<file path="src/rtl/dft_pkg.sv">
// Shared types and constants for the scan-chain unloader.
package dft_pkg;

   localparam int WORD_W = 32;

   typedef enum logic [1:0] {
      IDLE  = 2'd0,
      SHIFT = 2'd1,
      LAST  = 2'd2,
      DONE  = 2'd3
   } state_t;

   // Ceiling log2; returns 0 for values of 0 or 1.
   function automatic int clog2(input int value);
      int r;
      r = 0;
      for (int i = 0; i < 31; i++) begin
         if ((1 << i) < value) r = i + 1;
      end
      return r;
   endfunction

endpackage

</file>
<file path="src/rtl/dft_word_packer.sv">
// Per-chain 32-bit word assembler: indexed bit write, cleared at each word start.
module dft_word_packer
   import dft_pkg::*;
(
   input  logic              clk,
   input  logic              reset,
   input  logic              cap,
   input  logic              commit,
   input  logic              sin,
   input  logic [4:0]        bit_idx,
   output logic [WORD_W-1:0] word
);

   logic [WORD_W-1:0] acc_q;
   logic [WORD_W-1:0] acc_d;

   // Bit 0 starts a fresh word, so untouched high bits of a short word stay zero.
   always_comb begin
      acc_d          = (bit_idx == 5'd0) ? '0 : acc_q;
      acc_d[bit_idx] = sin;
   end

   // Accumulate captured bits; publish the completed word on commit.
   always_ff @(posedge clk) begin
      if (reset) begin
         acc_q <= '0;
         word  <= '0;
      end else begin
         if (cap)    acc_q <= acc_d;
         if (commit) word  <= acc_d;
      end
   end

endmodule

</file>
<file path="src/rtl/dft_scan_unloader.sv">
// Scan-chain unloader: shifts up to P_SC_NBR chains, packs bits into 32-bit
// words and emits one-cycle write strobes with per-chain word addresses.
module dft_scan_unloader
   import dft_pkg::*;
#(
   parameter int P_SC_NBR = 16,
   parameter int P_WORDS  = 64
) (
   input  logic                       clk,
   input  logic                       reset,
   input  logic                       start,
   input  logic [31:0]                scan_len,
   input  logic [P_SC_NBR-1:0]        chain_mask,
   input  logic [P_SC_NBR-1:0]        scan_out,
   output logic                       scan_en,
   output logic [32*P_SC_NBR-1:0]     dft_output_data,
   output logic [32*P_SC_NBR-1:0]     dft_output_data_wraddr,
   output logic [P_SC_NBR-1:0]        dft_wen,
   output logic                       busy,
   output logic                       done
);

   localparam int          WC_W    = clog2(P_WORDS) + 1;
   localparam logic [31:0] MAX_LEN = 32'(WORD_W * P_WORDS);

   state_t                state, state_n;
   logic [31:0]           len_q;
   logic [31:0]           len_in;
   logic [P_SC_NBR-1:0]   mask_q;
   logic [4:0]            bit_cnt;
   logic [WC_W-1:0]       word_cnt;
   logic [31:0]           total_cnt;
   logic [31:0]           wraddr_q;
   logic                  cap;
   logic                  last_bit;
   logic                  word_end;

   assign len_in = (scan_len > MAX_LEN) ? MAX_LEN : scan_len;

   // State register.
   always_ff @(posedge clk) begin
      if (reset) state <= IDLE;
      else       state <= state_n;
   end

   // Next state, capture/commit strobes and status outputs.
   always_comb begin
      state_n  = state;
      cap      = 1'b0;
      last_bit = 1'b0;
      word_end = 1'b0;
      scan_en  = 1'b0;
      busy     = 1'b0;
      done     = 1'b0;
      case (state)
         IDLE: begin
            if (start) state_n = (len_in == 32'd0) ? DONE : SHIFT;
         end
         SHIFT: begin
            scan_en  = 1'b1;
            busy     = 1'b1;
            cap      = 1'b1;
            last_bit = (total_cnt + 32'd1 == len_q);
            word_end = (bit_cnt == 5'd31) || last_bit;
            if (last_bit) state_n = LAST;
         end
         LAST: begin
            busy    = 1'b1;
            state_n = DONE;
         end
         DONE: begin
            busy    = 1'b1;
            done    = 1'b1;
            state_n = IDLE;
         end
         default: state_n = IDLE;
      endcase
   end

   // Length/mask latch, bit/word/total counters and write strobe/address.
   always_ff @(posedge clk) begin
      if (reset) begin
         len_q     <= '0;
         mask_q    <= '0;
         bit_cnt   <= '0;
         word_cnt  <= '0;
         total_cnt <= '0;
         wraddr_q  <= '0;
         dft_wen   <= '0;
      end else begin
         if (state == IDLE && start) begin
            len_q     <= len_in;
            mask_q    <= chain_mask;
            bit_cnt   <= '0;
            word_cnt  <= '0;
            total_cnt <= '0;
         end
         if (cap) begin
            bit_cnt   <= bit_cnt + 5'd1;
            total_cnt <= total_cnt + 32'd1;
         end
         dft_wen <= word_end ? mask_q : '0;
         if (word_end) begin
            wraddr_q <= 32'(word_cnt);
            word_cnt <= word_cnt + 1'b1;
         end
      end
   end

   genvar i;
   generate
      for (i = 0; i < P_SC_NBR; i++) begin : g_chain
         dft_word_packer u_packer (
            .clk     (clk),
            .reset   (reset),
            .cap     (cap),
            .commit  (word_end),
            .sin     (scan_out[i]),
            .bit_idx (bit_cnt),
            .word    (dft_output_data[32*i +: 32])
         );
         assign dft_output_data_wraddr[32*i +: 32] = wraddr_q;
      end
   endgenerate

endmodule

</file>
<file path="config.mk">
export PLATFORM = asap7
export DESIGN_NAME = dft_scan_unloader
export DESIGN_NICKNAME = d
export VERILOG_FILES = /design/src/rtl/dft_pkg.sv /design/src/rtl/dft_word_packer.sv /design/src/rtl/dft_scan_unloader.sv
export SDC_FILE = /design/constraint.sdc
export NUM_CORES = 2
export LEC_CHECK = 0
export BUFFER_PORTS_ARGS = -buffer_cell BUFx2_ASAP7_75t_R
export CAP_MARGIN = 30
export CORE_AREA = 0.5 0.5 48.4 48.6
export CORNER = TC
export CTS_BUF_LIST = BUFx2_ASAP7_75t_R
export DETAILED_ROUTE_END_ITERATION = 10
export DIE_AREA = 0 0 48.9 49.1
export PLACE_DENSITY = 0.69
export SYNTH_ARGS = -nofsm -noshare
export SYNTH_HDL_FRONTEND = slang
export SYNTH_HIERARCHICAL = 1
export SYNTH_MINIMUM_KEEP_SIZE = 0
export SYNTH_SLANG_ARGS = --single-unit
</file>
<file path="constraint.sdc">
# times in ps, capacitances in fF
create_clock -name clk -period 730 [get_ports clk]
set_input_delay 36.5 -clock clk [delete_from_list [all_inputs] [get_ports clk]]
set_output_delay 36.5 -clock clk [all_outputs]
set_load 10 [all_outputs]
</file>
; ---- Word-level counts from Yosys, hierarchy flattened
; Cells that the tools add are included.
; Widths: inputs -> output; s select.
[word_totals]
elab_cells = 114
out_inout_bits = 1043
ff_bits = 1141
in_bits = 67
[classes]
reduce_logical = 11
addsub = 3
n_eq_ne = 7
bitwise_logic = 1
order_cmp = 3
mux = 49
[op_table]
columns = op, n
row1 = $mux 32, 19
row2 = $bwmux 32, 16
row3 = $add 32x1->32 const B, 1
row4 = $eq 32x32->1, 1
row5 = $gt 32x12->1 const B, 1
row6 = $logic_not 32->1, 1
row7 = $mux 7, 2
row8 = $mux 5, 2
row9 = $pmux 2 s4, 1
row10 = $add 7x1->7 const B, 1
row11 = $lt 5x6->1 const B, 1
row12 = $mux 2, 3
row13 = $add 5x1->5 const B, 1
row14 = $demux 1 s5, 1
row15 = $eq 5x5->1 const B, 1
row16 = $ge 5x1->1 const B, 1
row17 = $logic_not 5->1, 1
row18 = $mux 1, 5
row19 = $eq 2x2->1 const B, 2
row20 = $ne 2x2->1 const B, 2
row21 = $reduce_bool 2->1, 2
row22 = $reduce_or 3->1, 1
row23 = $eq 2x1->1 const B, 1
row24 = $logic_and 1x1->1, 2
row25 = 5 further kinds, 5

; ---- Longest topological paths before layout
[depth]
ltp_word = 6
mapped_depth = 17
depth_no_buf = 11

; ---- Modules after synthesis
; The synthesis kept the hierarchy.
[by_module_without_submodules]
columns = module, cells_per_inst, area_per_inst_um2, instances, seq_area_each_um2
row1 = dft_word_packer, 427, 57.095, 16, 18.662
row2 = dft_scan_unloader, 1111, 113.797, 1, 28.285

; ---- Least setup slack after synthesis
; OpenSTA, ideal clock, no wires.
[synth_path]
kind = register to register
start = register bit_cnt[0]
end = register g_chain[0].u_packer.word[8]
t_required_ps = 708.8
path_slack_ps = 12.0
stages_incl_launch_ff = 7
period_less_slack_ps = 718.0
arrival_time_ps = 696.9
setup_ps = 21.2
n_path_buf = 1
cell_sequence = DFFHQNx1 -> INVx1 -> NOR2x2 -> BUFx2 -> AO21x1 -> OA211x2 -> AOI211x1
[synth_between]
elab_chain_len = 5
elab_cells_between_ends = 11
classes_between = order compare (2) / eq/ne (1) / mux (5) / reduce/logical (3)
[synth_lines]
columns = item, line
row1 = start: declaration, dft_scan_unloader.sv:30  ; logic [4:0] bit_cnt;
row2 = start signal: assignment, dft_scan_unloader.sv:99  ; bit_cnt <= bit_cnt + 5'd1;
row3 = $lt 5x6->1 (implied by the code) or $ge 5x1->1 (tied branches), dft_word_packer.sv:20  ; acc_d[bit_idx] = sin;
row4 = $logic_and 1x1->1 (implied by the code), dft_word_packer.sv:20
row5 = $mux 1 (implied by the code), dft_word_packer.sv:20
row6 = $demux 1 s5, dft_word_packer.sv:20
row7 = $bwmux 32, dft_word_packer.sv:20
row8 = end signal: assignment, dft_word_packer.sv:27  ; word <= '0;
row9 = end signal: assignment, dft_word_packer.sv:30  ; if (commit) word <= acc_d;
row10 = end: declaration, dft_word_packer.sv:11  ; output logic [WORD_W-1:0] word
; Parallel ways exist; a longest one is shown, timed or not.
; A chain may end at the register's enable or synchronous reset.

; ---- Worst setup path after layout
[layout_path]
start = register total_cnt[2]
end = register g_chain[6].u_packer.word[15]
[layout_between]
elab_chain_len = 4
[layout_lines]
columns = item, line
row1 = start: declaration, dft_scan_unloader.sv:32  ; logic [31:0] total_cnt;
row2 = start signal: assignment, dft_scan_unloader.sv:100  ; total_cnt <= total_cnt + 32'd1;
row3 = $add 32x1->32, dft_scan_unloader.sv:63  ; last_bit = (total_cnt + 32'd1 == len_q);
row4 = $eq 32x32->1, dft_scan_unloader.sv:63
row5 = $logic_or 1x1->1, dft_scan_unloader.sv:64  ; word_end = (bit_cnt == 5'd31) || last_bit;
row6 = $mux 1, dft_scan_unloader.sv:55  ; case (state)
row7 = end signal: assignment, dft_word_packer.sv:27
row8 = end signal: assignment, dft_word_packer.sv:30
row9 = end: declaration, dft_word_packer.sv:11
; No other way between the ends.

==> reports/metrics.cfg <==
[drt]
totalWireLength_mm = 25.9
drt_first_pass_iters = 6
drt_iter0_markers = 1682
antenna_left = 0
drt-vias-per-instance = 8.27
wl_m2_mm = 9.77
drc = 0
wl_m3_mm = 12.5
wl_m4_mm = 2.81
routedWlPerCell_um = 2.80
vias = 76600

[clock_tree]
cts_setup_buffers = 0
cts_tree = done
cts.path.max_buffers = 3
clk_latency_ps = 163
cts_buffers = 203
cts_root_buf = BUFx2
htree_levels = 4
clkTransAtPathRegs_ps = 27
clock_sinks = 1121

[die]
die_area_um2 = 2400
coreArea_um2 = 2300
pin_count = 1110
rows = 178
start_util = 0.447
die_w_um = 48.9
die_h_um = 49.1

[flow_run]
cap_viol_max_count = 0

[timing]
slew_headroom = 0.113
rsz0062_at_grt = no
setup_viol = 0
tns_ps = 0
tightest_slew_ps = 284
finalCritPeriodShare = 0.961
finalMaxSlewViolations = 0
max_freq_ghz = 1.43
hold_violations = 0
fin_skew_ps = 15.4
finalCriticalPeriod_ps = 701

[place]
io_buffer_count = 709
place.gp.congestion = 0.589
hpwl_mm = 17.3

[synthesis]
synthFlopType = DFFHQNx1
synthXorXnorAreaFrac = 0.0151
synth_async_sr_flop_share = 0
yosysWarnings = 48
ys_ff_latch = 1121
ys_seq_area_frac = 0.318
synth_compound_area_frac = 0.339
synthAdderAreaFrac = 0
synth_comb_area_leader = compound AO/OA/AOI/OAI gates
netlist_instances = 7943
yosysTopAreaCell = DFFHQNx1
syn_avg_cell_area_um2 = 0.129
syn-cell-area_um2 = 1030
synthTopCellsByArea = DFFHQNx1 32%, OA21x2 7.1%, AOI221x1 6.4%
yosysMostFrequentCell = DFFHQNx1
yosysUniqueCellTypes = 46
synth.top_cell.area_share = 0.318
synth_common_cells = 1,121 x DFFHQNx1, 871 x BUFx2, 723 x INVx1, 711 x OA21x2, 458 x AO21x1
yosys.area_share.simple = 0.193

[finish]
drive_above_1_share = 0.414
multi_input_area_um2 = 562
syn_to_final_growth_pct = 4.90
nets = 8727
fill_cells = 10900
diodes = 0
utilization = 0.469
seq_area_um2 = 327

[pwr]
power_frac_comb = 0.159
power_leakage_nw = 1040
pwr-share-clk = 0.324
p_per_area_nw_per_um2 = 3270
pwr-share-seq = 0.516
p_sw_mw = 1.11
internal_power_mw = 2.41
switching_share = 0.316
vdd_ir_drop_max_mv = 1.23

[critical_path]
cp.required_ps = 871
crit_arrival_ps = 842
crit_fanout = 64
critPathKind = reg -> reg
rr_startpoint = total_cnt[2]
critical_path.startpoint_type = flop
crit_path_end_kind = flop
cp-startpoint = total_cnt[2]

[grt]
grt.overflow.total = 0
grt_pass1_wl_mm = 38.6
grt_usage = 0.124
grt_max_degree = 99
first_global_vias = 68700

[worst_hold_path]
min_from = chain_mask[9]
min_path_type = in -> reg

[status]
status = finished, final reports clean

[layout make-up]
type,count,area share
clock inverters,58,0.00384
repair buffers,1264,0.0914
tie cells,400,0.0162
inverters,756,0.0316
multi-input cells,4914,0.521
flip-flops and latches,1121,0.303
well taps,446,0.0121
clock buffers,298,0.0202
[critical path, cell delays in order (launching register included)]
cell and delay (ps):
DFFHQNx1 79, OR5x1 59, OR3x1 80, NOR3x1 53, XNOR2x2 38, AND5x1 41, AND4x2 44, OAI21x1 43
INVx13 42, INVx1 91, BUFx3 55, AOI221x1 20
[flip-flops by register name, summed over array words and instances, names as in the netlist]
name / flops
mask_q: 16
dft_wen: 16
total_cnt: 32
g_chain.u_packer/acc_q: 512
len_q: 12
word_cnt: 7
wraddr_q: 7
g_chain.u_packer/word: 512
bit_cnt: 5
state: 2
[cells in the final DEF, fill, tap and decap left out, types with 17 or more instances in the layout]
| cell type | Yosys | routed |
|---|---|---|
| INVx2 | 32 | 79 |
| AND4x1 | 17 | 17 |
| DFFHQNx1 | 1121 | 1121 |
| INVx1 | 723 | 714 |
| OA21x2 | 711 | 711 |
| AOI211x1 | 146 | 146 |
| TIELOx1 | 1 | 400 |
| AO21x1 | 458 | 458 |
| AND2x2 | 258 | 258 |
| NOR2x2 | 26 | 26 |
| OR2x2 | 396 | 396 |
| NOR2x1 | 216 | 216 |
| OR3x1 | 258 | 258 |
| OA22x2 | 33 | 33 |
| AOI21x1 | 355 | 355 |
| BUFx2 | 871 | 1417 |
| OAI21x1 | 248 | 248 |
| OA211x2 | 316 | 316 |
| XNOR2x2 | 91 | 91 |
| BUFx3 | 115 | 93 |
| NOR3x1 | 136 | 136 |
| BUFx6f | 81 | 35 |
| AND3x1 | 342 | 342 |
| NAND2x1 | 232 | 232 |
| AO221x1 | 64 | 64 |
| AOI221x1 | 321 | 321 |
| OR4x1 | 42 | 42 |
| NAND2x2 | 49 | 49 |
| OAI22x1 | 66 | 66 |
| OA221x2 | 48 | 48 |
[power groups by stage]
stage	Sequential, mW	Combinational (mW)	Clock [mW]
final	1.82	0.562	1.14
after global routing	1.82	0.580	1.23
after CTS	1.82	0.551	1.15
after detailed placement	1.90	0.517	0
after global placement	1.90	0.514	0
after floorplan	1.90	0.545	0
[cells by family after synthesis]
kind of cell              after synthesis
DFF                                  1121
buffers and inverters                1907
other                                   1
xor gates and xnor gates               97
AOI/OAI and AO/OA                    2783
and+or+nand+nor                      2034
[final timing paths]
check	depth (start not counted)	slack, ps	to
setup / recovery	11	29	g_chain[6].u_packer/word[15]
hold / removal	10	39	mask_q[9]
setup reg to reg	11	29	g_chain[6].u_packer/word[15]
hold reg to reg	1	48	dft_wen[15]
[through the flow]
step	instance area, um^2	instances	setup WS, ps	hold slack (ps)	power (mW)
floorplan	1040	8342	12.0	55.4	2.44
global placement	1020	8488	44.5	56.5	2.41
detailed placement	1020	8488	38.2	57.0	2.41
CTS	1080	9236	21.0	0.0318	3.52
global route	1080	9257	0.406	0.876	3.63
finish	1080	9257	28.6	39.4	3.52
[routing by layer]
metal | GRT usage | up-vias | share of wire
M1 | - | 28200 | -
M2 | 0.294 | 42000 | 0.38
M3 | 0.246 | 5406 | 0.48
M4 | 0.0354 | 925 | 0.11
M5 | 0.0274 | 18 | 0.031
M6 | 0.00119 | 0 | 0.0012
M7 | 0 | - | 0
[repair_timing]
item	in CTS	in global routing
hold buffers	392	20
endpoints found under the setup margin	0	21
hold endpoints to repair	1077	91
Power figures use the tool's default switching activity.
